[src/rtl/decoder_input_capture.sv]
// -----------------------------------------------------------------------------
// decoder_input_capture
//
// Front-end stage for the 7-bit decoder core's io_in bus. Raw pad inputs are
// synchronised, debounced, and a settled code is committed once. The committed
// code is held with a valid/ready handshake until the decoder consumes it. Only
// changes in the settled code are forwarded, so the decoder sees one transfer
// per distinct settled pattern.
//
// Ports:
//   clk      in   1      system clock
//   rst_n    in   1      asynchronous active-low reset
//   en_i     in   1      capture enable; 0 freezes candidate tracking
//   pin_i    in   WIDTH  raw asynchronous pad bus
//   code_o   out  WIDTH  committed code presented to the decoder
//   valid_o  out  1      code_o holds an unconsumed code
//   ready_i  in   1      decoder accepts code_o this cycle
//   busy_o   out  1      candidate differs from last committed code, settling
//   drop_o   out  1      one-cycle pulse when a settled code fails parity
//
// Build option:
//   DEC_PARITY_EN  when defined, bit WIDTH-1 is odd parity over the lower bits;
//                  settled codes with bad parity are dropped (drop_o pulses)
//                  instead of committed. When undefined, drop_o is tied 0.
// -----------------------------------------------------------------------------
module decoder_input_capture #(
  parameter int WIDTH         = 7,
  parameter int SYNC_STAGES   = 2,
  parameter int STABLE_CYCLES = 4
) (
  input  logic             clk,
  input  logic             rst_n,
  input  logic             en_i,
  input  logic [WIDTH-1:0] pin_i,
  output logic [WIDTH-1:0] code_o,
  output logic             valid_o,
  input  logic             ready_i,
  output logic             busy_o,
  output logic             drop_o
);

  localparam int CW = (STABLE_CYCLES > 1) ? $clog2(STABLE_CYCLES) : 1;
  localparam logic [CW-1:0] CNT_MAX = CW'(STABLE_CYCLES - 1);

  typedef enum logic [1:0] {
    S_IDLE   = 2'd0,
    S_SETTLE = 2'd1,
    S_PEND   = 2'd2
  } state_t;

  logic [WIDTH-1:0] r_sync [SYNC_STAGES];
  logic [WIDTH-1:0] r_cand;
  logic [CW-1:0]    r_cnt;
  logic [WIDTH-1:0] r_last;
  logic             r_has_last;
  logic [WIDTH-1:0] r_code;
  logic             r_valid;
  state_t           r_state;
  state_t           w_state_next;

  logic [WIDTH-1:0] w_sync_q;
  logic [WIDTH-1:0] w_cand_next;
  logic             w_load;
  logic             w_new_code;
  logic             w_settled;
  logic             w_parity_ok;
  logic             w_commit;
  logic             w_reject;
  logic             w_accept;

  // Pad synchroniser chain; the last stage is the only one the logic looks at.
  always_ff @(posedge clk or negedge rst_n) begin
    if (!rst_n) begin
      for (int i = 0; i < SYNC_STAGES; i++) begin
        r_sync[i] <= '0;
      end
    end else begin
      r_sync[0] <= pin_i;
      for (int i = 1; i < SYNC_STAGES; i++) begin
        r_sync[i] <= r_sync[i-1];
      end
    end
  end

  assign w_sync_q = r_sync[SYNC_STAGES-1];

  // Debounce: any change of the synchronised value restarts the stability count.
  always_ff @(posedge clk or negedge rst_n) begin
    if (!rst_n) begin
      r_cand <= '0;
      r_cnt  <= '0;
    end else if (en_i) begin
      if (w_sync_q != r_cand) begin
        r_cand <= w_sync_q;
        r_cnt  <= '0;
      end else if (r_cnt != CNT_MAX) begin
        r_cnt <= r_cnt + CW'(1);
      end
    end
  end

`ifdef DEC_PARITY_EN
  assign w_parity_ok = ^r_cand;
`else
  assign w_parity_ok = 1'b1;
`endif

  assign w_load      = en_i && (w_sync_q != r_cand);
  assign w_cand_next = w_load ? w_sync_q : r_cand;
  assign w_new_code  = !r_has_last || (r_cand != r_last);
  // A settled code may commit from IDLE too: right after reset the candidate
  // is already 0 and never reloads, yet an all-zero pad bus must still commit.
  assign w_settled   = en_i && (r_cnt == CNT_MAX) && (w_sync_q == r_cand) &&
                       (r_state != S_PEND) && w_new_code;
  assign w_commit    = w_settled && w_parity_ok;
  assign w_reject    = w_settled && !w_parity_ok;
  assign w_accept    = r_valid && ready_i;

  always_ff @(posedge clk or negedge rst_n) begin
    if (!rst_n) begin
      r_state <= S_IDLE;
    end else begin
      r_state <= w_state_next;
    end
  end

  // Next-state decisions use the candidate value that will be present after
  // this edge, so a same-cycle reload is never missed.
  always_comb begin
    w_state_next = r_state;
    case (r_state)
      S_IDLE: begin
        if (w_commit) begin
          w_state_next = S_PEND;
        end else if (w_reject) begin
          w_state_next = S_IDLE;
        end else if (w_load && (!r_has_last || (w_sync_q != r_last))) begin
          w_state_next = S_SETTLE;
        end
      end
      S_SETTLE: begin
        if (w_commit) begin
          w_state_next = S_PEND;
        end else if (w_reject) begin
          w_state_next = S_IDLE;
        end else if (w_load && r_has_last && (w_sync_q == r_last)) begin
          w_state_next = S_IDLE;
        end
      end
      S_PEND: begin
        if (w_accept) begin
          w_state_next = (w_cand_next != r_last) ? S_SETTLE : S_IDLE;
        end
      end
      default: w_state_next = S_IDLE;
    endcase
  end

  // Committed code and handshake; commit and accept are exclusive because
  // commit is blocked while a code is pending.
  always_ff @(posedge clk or negedge rst_n) begin
    if (!rst_n) begin
      r_code     <= '0;
      r_last     <= '0;
      r_has_last <= 1'b0;
      r_valid    <= 1'b0;
    end else if (w_commit) begin
      r_code     <= r_cand;
      r_last     <= r_cand;
      r_has_last <= 1'b1;
      r_valid    <= 1'b1;
    end else begin
      if (w_reject) begin
        r_last     <= r_cand;
        r_has_last <= 1'b1;
      end
      if (w_accept) begin
        r_valid <= 1'b0;
      end
    end
  end

`ifdef DEC_PARITY_EN
  logic r_drop;

  // Remembering the rejected code in last keeps the pulse to one per bad code.
  always_ff @(posedge clk or negedge rst_n) begin
    if (!rst_n) begin
      r_drop <= 1'b0;
    end else begin
      r_drop <= w_reject;
    end
  end

  assign drop_o = r_drop;
`else
  assign drop_o = 1'b0;
`endif

  assign code_o  = r_code;
  assign valid_o = r_valid;
  assign busy_o  = (r_state == S_SETTLE);

endmodule

[config.mk]
export PLATFORM = ihp-sg13g2
export DESIGN_NAME = decoder_input_capture
export DESIGN_NICKNAME = d
export VERILOG_FILES = /design/src/rtl/decoder_input_capture.sv
export SDC_FILE = /design/constraint.sdc
export NUM_CORES = 1
export LEC_CHECK = 0
export ABC_AREA = 0
export BUFFER_PORTS_ARGS = -buffer_cell sg13g2_buf_2
export CAP_MARGIN = 30
export CORE_MARGIN = 20
export CORE_UTILIZATION = 50
export DETAILED_ROUTE_END_ITERATION = 16
export PLACE_DENSITY = 0.72
export SLEW_MARGIN = 20
export SYNTH_ARGS = -nofsm -noshare
export SYNTH_HDL_FRONTEND = slang
export SYNTH_SLANG_ARGS = --single-unit
[constraint.sdc]
create_clock -name clk -period 2.9 [get_ports clk]
set_input_delay 0.435 -clock clk [delete_from_list [all_inputs] [get_ports clk]]
set_output_delay 0.435 -clock clk [all_outputs]
set_load 0.005 [all_outputs]
After elaboration in Yosys (flattened, before gate mapping):

Cells that the tools add are included.

* memory bits (read-only): 0
* RAM bits: 0
* bits in latches: 0
* bits of input ports: 11
* memories kept: 0
* bits in registers: 41

* bitwise logic cells: 0
* eq/ne operators: 14
* multiply operators: 0
* multiplexer cells: 14
* reductions and logical operators: 18
* add/sub/neg operators: 1
* div/mod/pow operators: 0
* shift-type cells: 0
* $lt $le $gt $ge: 0

Operators with widths (count)
* 7-bit != test: 4
* 7-bit equality test: 2
* 2-bit two-way mux: 7
* 7-bit two-way mux: 2
* 1-bit logical AND: 9
* 2-bit != test (second input constant): 3
* 2-bit one-hot mux with 3 select lines: 1
* 2-bit equality test (second input constant): 2
* 1-bit two-way mux: 4
* 2-bit AND reduction: 2
* 2-bit nonzero test: 2
* 3-bit by 1-bit != test with 1-bit output (second input constant): 1
* 3-bit != test (second input constant): 1
* 3-bit AND reduction: 1
* 2-bit by 1-bit adder with 2-bit output (second input constant): 1
* 2-bit by 1-bit equality test with 1-bit output (second input constant): 1
* 2-bit zero test: 1
* 1-bit logical OR: 2
* 1-bit zero test: 1

Logic depth before layout (Yosys ltp):

Gate-level depths: netlist of run 1.

* word-level depth: 7
* depth in mapped cells: 7
* mapped depth without buffers: 6

Least setup slack after synthesis of run 1:

No wires, ideal clock.

* path type: input port to flip-flop
* from: input en_i
* to: register r_state[0]
* path buffers: 1
* library setup time: 0.119 ns
* setup slack: 1.670 ns
* cell stages on the path: 5
* required time: 2.781 ns
* data arrival time: 1.111 ns
* cell sequence: buf_1 > mux2_1 > xnor2_1 > nand4_1 > a21o_1

* word-level cells in the longest chain between the ends: 6
* elaborated cells between the ends (all ways): 18
* those cells by class: eq/ne: 3; mux: 6; reduce/logical: 9

RTL lines
* from (decl): RTL line 33 `input logic en_i,`
* 1-bit logical AND (on tied branches): RTL line 108, 113
* 7-bit two-way mux or 1-bit logical AND (tied branches): RTL line 109, 113
* 7-bit != test or 1-bit logical AND (tied branches): RTL line 152, 113
* 1-bit two-way mux or 1-bit logical AND (tied branches): RTL line 152, 114
* 2-bit two-way mux (tied with other cells): RTL line 151 `if (w_accept) begin`
* 2-bit one-hot mux with 3 select lines or 3-bit AND reduction (tied branches)
* to (signal assigned): RTL line 123 `r_state <= w_state_next;`
* to (decl): RTL line 58 `state_t r_state;`

Parallel ways exist; a longest one is shown, timed or not. The select of a mux whose other input is x is not followed.
A chain may end at the register's enable or synchronous reset.

Worst setup path after layout of run 1:

* from: register r_cand[3]
* to: register r_code[0] (netlist: code_o[0])

* word-level cells in the longest chain between the ends: 4
* elaborated cells between the ends (all ways): 6
* those cells by class: eq/ne: 2; reduce/logical: 4

RTL lines
* from (decl): RTL line 52 `logic [WIDTH-1:0] r_cand;`
* from (signal assigned): RTL line 94 `r_cand <= w_sync_q;`
* 7-bit equality test: RTL line 113 `assign w_settled = en_i && (r_cnt == CNT_MAX) && (w_sync_q == r_cand) &&`
* 1-bit logical AND (2 in series): RTL line 113
* 1-bit logical AND *: RTL line 114 `(r_state != S_PEND) && w_new_code;`
* to (signal assigned): RTL line 168 `r_code <= r_cand;`
* to (decl): RTL line 56 `logic [WIDTH-1:0] r_code;`

Every way passes the cells marked *; elsewhere a longest branch is shown, timed or not.

==> results.txt, run 1 <==
----------------------------------------------------
[Synth]
  Synthesized net count ... 131
  Cell type with the largest total area after synthesis ... dfrbpq_1
  Cell with the most instances after synthesis ... dfrbpq_1
  Number of synthesized register bits ... 34
  Synthesis warning total ... 1
  Post-synthesis cell count ... 120
  Ranking of synthesized cells by area ... dfrbpq_1, xnor2_1, mux2_1
  Total standard cell area after synthesis ... 0.00270 sq mm
  Average instance area after synthesis ... 22.5 sq um
  Sequential-to-total area share from yosys stat ... 61.6%
  Leading post-synthesis cells by instance count ... dfrbpq_1, xnor2_1, mux2_1, nand2b_1, nand4_1
  Top_reg_cell synth ... dfrbpq_1
  Top cell type's share of synthesized area ... 61.6%
  Number of distinct library cells after synthesis ... 25

[Timing]
  Unrepaired setup endpoints after global routing ... no
  Setup total negative slack ... 0 ps
  Final setup skew ... 10.0 ps
  Crit path setup slack, layout ... 1390 ps
  Least-Margin Pin Slew ... 225 ps
  Period Utilization, post-route ... 52.2%
  Minimum clock period ... 1510 ps
  Final-report hold violation count ... 0
  Endpoints failing setup ... 0
  Relative max-transition margin ... 91.0%
  Max-slew violation count ... 0
  Timing-limited maximum frequency ... 660 MHz
  Max-fanout violation count ... 0

[GRT]
  Global-route usage over all layers ... 4.96%
  Global-route congestion overflow total ... 0
  Wire length of the first global-routing pass ... 6680 microns
  Initial antenna violation count ... 0
  Pin count of the biggest net entering global routing ... 9
  Vias in the first global route ... 1061

[Final layout]
  Antenna Cells ... 0
  Fraction of layout instances using a drive strength above 1 ... 21.0%
  Count of nets after finishing ... 164
  Area growth from synthesis to final layout ... 12.6%
  Fillers ... 253

[Drt]
  Initial DRC Count ... 68
  Top routing layer in use ... Metal4
  Average vias per placed instance ... 6.11
  Metal2 Wirelength ... 2180 microns
  Final Routed Wirelength ... 4050 microns
  Antenna Nets Post-Route ... 0
  Metal3 wirelength from detailed routing ... 1800 microns
  Overall via count from detail_route ... 959
  Metal4 Wirelength ... 79 microns
  Remaining routing DRC violations ... 0
  Final routed wire length divided by cell count ... 25.8 microns
  Number of detailed-routing iterations run before antenna repair ... 4

[Critical path]
  Critical path data required time ... 3000 ps
  Highest fanout seen on the critical path ... 7
  Crit end category ... flop
  Critical path class ... reg2reg
  Delay of the slowest critical-path stage ... 240 ps
  Cell-by-cell listing of the critical path ... xnor2_1 -> nand4_1 -> or2_1 -> nor3_2 -> buf_1 -> mux2_2
  Crit path max-delay family ... simple AND/OR/NAND/NOR gates
  CP startpoint kind ... flop
  Critical-path top delay cell ... dfrbpq_1
  Crit path DAT ... 1610 ps
  Setup slack of the most critical reg-to-reg path ... 1390 ps
  Number of buffers and inverters on the critical path ... 1

[Clock network]
  Number of setup buffers added after CTS ... 0
  CTS sink count ... 34
  Hold-fix buffers, CTS ... 0
  Clock buffers created by TritonCTS ... 9
  Cells resized by post-CTS repair ... 0
  Clock H-tree levels ... 3
  CTS clock-pin slew for the worst setup and hold paths ... 50 ps
  Clock latency on the worst-skew pair ... 220 ps
  Cell chosen for the clock root ... buf_4
  Buffer levels on the longest clock path ... 2
  CTS tree ... done

[Power and ir drop]
  Pleak ... 136 nW
  Power per cell area ... 307 mW/mm^2
  Final total power ... 0.000934 W
  IR drop worst, VDD ... 4870 uV

[Die]
  Tapcells ... 0
  Core ar. ... 0.00496 sq mm
  Die Footprint ... 0.0129 sq mm
  Count of pins on the block boundary ... 21
  Row count ... 18
  Width of the chip ... 114 microns
  Vert. Die Dim ... 114 microns
  Starting density of the core ... 54.5%

[Outcome]
  Result of the run ... completed

[Place]
  Detailed Place HPWL ... 3080 microns
  RePlAce Congestion ... 0.489
  IO Port Bufs ... 19
  Post-placement setup slack ... 1400 ps

[Job]
  Max-Cap Viols ... 0

[Worst hold path]
  Path type of the worst min-delay path ... reg2reg

----------------------------------------------------
[flip-flops by register name, indices dropped and copies added (netlist names)]
name / flops
w_sync_q: 7
r_state: 2
r_sync: 7
valid_o: 1
code_o: 7
r_cand: 7
r_has_last: 1
r_cnt: 2
[layout by cell type (no fill, tap or decap), types with 4 or more instances in the layout]
cell type,instances
nand3_1,4
nand2b_1,6
nand2_1,4
mux2_1,11
inv_1,11
nand4_1,6
buf_1,6
buf_2,19
nor2_1,4
buf_4,9
xnor2_1,20
dfrbpq_1,34
[through the flow]
stage	instance area (sq um)	hold slack, ps	util [%]	cells
6_report	3040	184	61.3	157
5_1_grt	3040	190	61.3	157
3_3_place_gp	2880	184	58.0	142
4_1_cts	3040	187	61.3	157
3_5_place_dp	2880	184	58.0	142
2_1_floorplan	2700	184	-	120
[metal layers]
layer / up-vias / track usage (%)
Metal5: - / 0
Metal4: 0 / 0
Metal2: 438 / 12.2
Metal3: 15 / 8.18
Metal1: 506 / -
[kinds of logic (layout without fill, tap and decap cells)]
kind of cell | after synthesis | after routing | synth area share [%]
flops | 34 | 34 | 61.6
simple gates | 33 | 33 | 11.5
xor+xnor | 20 | 20 | 10.7
mux | 14 | 14 | 9.60
compound gates | 10 | 10 | 3.89
buf+inv | 8 | 45 | 2.42
other cells | 1 | 1 | 0.268
[layout make-up]
class | count | area (sq um) | share of cell area, %
clock buffer | 9 | 131 | 4.29
clock inverter | 6 | 32.7 | 1.07
multi-input combinational | 77 | 965 | 31.7
sequential | 34 | 1670 | 54.7
tie | 1 | 7.26 | 0.238
inverter | 5 | 27.2 | 0.894
timing repair buffer | 25 | 216 | 7.09
[power breakdown]
part	internal, W	total (W)	switching (W)
Combinational	0.0000250	0.0000465	0.0000215
Sequential	0.000641	0.000654	0.0000128
Clock	0.000120	0.000233	0.000113
[path summary, 6_finish.rpt]
check                                           start                    end  cells after the start
max in group asynchronous                       rst_n  r_cand[4]$_DFFE_PN0P_                      3
worst min register to register   r_sync[13]$_DFF_PN0_  w_sync_q[6]$_DFF_PN0_                      0
worst min-delay path             r_sync[13]$_DFF_PN0_  w_sync_q[6]$_DFF_PN0_                      0
worst max register to register  r_cand[3]$_DFFE_PN0P_  code_o[0]$_DFFE_PN0P_                      6
min in group asynchronous                       rst_n  r_cand[0]$_DFFE_PN0P_                      1
worst max-delay path            r_cand[3]$_DFFE_PN0P_  code_o[0]$_DFFE_PN0P_                      6
Power figures use the tool's default switching activity.
==> inputs of run 2 (changes only) <==
Clock period 2.9 ns to 1.6 ns, I/O delays scaled along.
==> results.txt, run 2 (synthesis gave the netlist of run 1 again) <==
----------------------------------------------------
[Timing]
  Relative max-transition margin ... 90.7% (-0.27 points)
  Minimum clock period ... 1330 ps (-183 ps)
  Timing-limited maximum frequency ... 751 MHz (+14%)
  Final setup skew ... 3.83 ps (-6.22 ps)
  Least-Margin Pin Slew ... 232 ps (+6.86 ps)
  Setup total negative slack ... 0 ps (unchanged)
  Period Utilization, post-route ... 83.2% (+31 points)
  Max-slew violation count ... 0 (unchanged)
  Endpoints failing setup ... 0 (unchanged)
  Max-fanout violation count ... 0 (unchanged)
  Unrepaired setup endpoints after global routing ... no
  Final-report hold violation count ... 0 (unchanged)

[Critical path]
  CP startpoint kind ... flop
  Highest fanout seen on the critical path ... 8 (+1)
  Critical path class ... reg2reg
  Setup slack of the most critical reg-to-reg path ... 270 ps (-1120 ps)
  Crit end category ... flop
  Cell count of the worst reg-to-reg path ... 8 (+2)
  Critical path data required time ... 1700 ps (-1300 ps)
  RR Endpoint ... code_o[6]$_DFFE_PN0P_
  Origin of the critical flop-to-flop path ... r_cand[4]$_DFFE_PN0P_
  Crit path DAT ... 1430 ps (-180 ps)

[Die]
  Die Footprint ... 0.0129 sq mm (unchanged)
  Width of the chip ... 114 microns (unchanged)
  Tapcells ... 0 (unchanged)
  Vert. Die Dim ... 114 microns (unchanged)
  Count of pins on the block boundary ... 21 (unchanged)
  Core ar. ... 0.00496 sq mm (unchanged)
  Row count ... 18 (unchanged)
  Starting density of the core ... 54.5% (unchanged)

[Final layout]
  Fillers ... 251 (-0.79%)
  Fraction of layout instances using a drive strength above 1 ... 21.0% (-0.031 points)
  Antenna Cells ... 0 (unchanged)
  Area growth from synthesis to final layout ... 14.0%
  Leading cell type in the layout, fill and taps excluded ... dfrbpq_1
  Most frequent cells in the layout ... dfrbpq_1, xnor2_1, buf_2, inv_1, mux2_1
  Count of nets after finishing ... 169 (+3.0%)
  Finished Cell Area ... 0.00308 sq mm (+1.3%)

[Drt]
  Average vias per placed instance ... 6.06 (-0.76%)
  Final Routed Wirelength ... 4170 microns (+2.8%)
  Final routed wire length divided by cell count ... 25.7 microns (-0.36%)
  Antenna Nets Post-Route ... 0 (unchanged)
  Number of detailed-routing iterations run before antenna repair ... 4 (unchanged)
  Remaining routing DRC violations ... 0 (unchanged)
  Overall via count from detail_route ... 982 (+2.4%)
  Metal3 wirelength from detailed routing ... 1850 microns (+2.7%)
  Initial DRC Count ... 44 (-35%)
  Metal4 Wirelength ... 65 microns (-18%)
  Metal2 Wirelength ... 2260 microns (+3.7%)

[Clock network]
  Clock buffers created by TritonCTS ... 9 (unchanged)
  Cell chosen for the clock root ... buf_4
  Clock latency on the worst-skew pair ... 220 ps (about the same)
  CTS sink count ... 34 (unchanged)
  CTS tree ... done
  Buffer levels on the longest clock path ... 2 (unchanged)
  Hold-fix buffers, CTS ... 0 (unchanged)
  CTS clock-pin slew for the worst setup and hold paths ... 40 ps (about the same)
  Number of setup buffers added after CTS ... 0 (unchanged)
  Clock H-tree levels ... 3 (unchanged)
  Cells resized by post-CTS repair ... 0 (unchanged)

[GRT]
  Pin count of the biggest net entering global routing ... 9 (unchanged)
  Wire length of the first global-routing pass ... 6660 microns (-0.31%)
  Global-route usage over all layers ... 5.05% (+0.082 points)
  Vias in the first global route ... 1041 (-1.9%)
  Initial antenna violation count ... 0 (unchanged)
  Global-route congestion overflow total ... 0 (unchanged)

[Worst hold path]
  Path type of the worst min-delay path ... in2reg
  Hold path start ... pin_i[1]
  Min-Delay Path Depth ... 1 (+1)
  WHS Endpoint ... r_sync[8]$_DFF_PN0_

[Place]
  Detailed Place HPWL ... 3240 microns (+5.4%)
  DP Area ... 0.00292 sq mm (+1.3%)
  IO Port Bufs ... 19 (unchanged)
  RePlAce Congestion ... 0.489 (-0.14%)

[Power and ir drop]
  Pleak ... 135 nW (-1.3%)
  Power per cell area ... 546 mW/mm^2 (+78%)
  Final total power ... 0.00168 W (+80%)
  IR drop worst, VDD ... 5260 uV (+8.1%)

[Job]
  Max-Cap Viols ... 0 (unchanged)

[Outcome]
  Result of the run ... completed

----------------------------------------------------
run 2: how the worst max path moves through the flow:
stage | startpoint | end | slack, ps
floorplan | r_cand[3]$_DFFE_PN0P_ | code_o[2]$_DFFE_PN0P_ | 450
global placement | r_cand[4]$_DFFE_PN0P_ | code_o[6]$_DFFE_PN0P_ | 310
detailed placement | r_cand[4]$_DFFE_PN0P_ | code_o[6]$_DFFE_PN0P_ | 300
CTS | r_cand[4]$_DFFE_PN0P_ | code_o[6]$_DFFE_PN0P_ | 280
global route | r_cand[4]$_DFFE_PN0P_ | code_o[6]$_DFFE_PN0P_ | 180
finish | r_cand[4]$_DFFE_PN0P_ | code_o[6]$_DFFE_PN0P_ | 270
run 2: layer usage:
layer,share of wire (%),vias up,GRT usage [%]
Metal4,1.6,0,0
Metal2,54,447,13.0
Metal3,44,18,7.87
Metal1,-,517,-
Metal5,0,-,0
run 2: worst max-delay path: stages (launching register included):
cell and delay [ps]:
dfrbpq_1 220, xnor2_1 120, nand4_1 160, or2_1 170
nor3_2 150, buf_2 180, buf_1 110, nand2_1 60
o21ai_1 40
run 2: cell type report:
class | instances | area (sq um) | share of cell area (%)
repair buffers | 30 | 254 | 8.24
tie cells | 1 | 7.26 | 0.235
multi-input cells | 77 | 965 | 31.3
clock inverters | 6 | 32.7 | 1.06
flip-flops and latches | 34 | 1670 | 54.0
inverters | 5 | 27.2 | 0.883
clock buffers | 9 | 131 | 4.24
run 2: stage by stage:
stage	utilization (%)	instances	hold slack, ps	setup WS, ps
floorplan	-	120	184	453
CTS	62.1	162	98.5	278
detailed placement	58.8	147	184	297
finish	62.1	162	105	268
global route	62.1	162	82.7	183
global placement	58.8	147	184	314
run 2: report_power, final:
group          internal (W)  switching [W]
clock network      0.000217       0.000194
registers           0.00116      0.0000230
logic             0.0000464      0.0000395
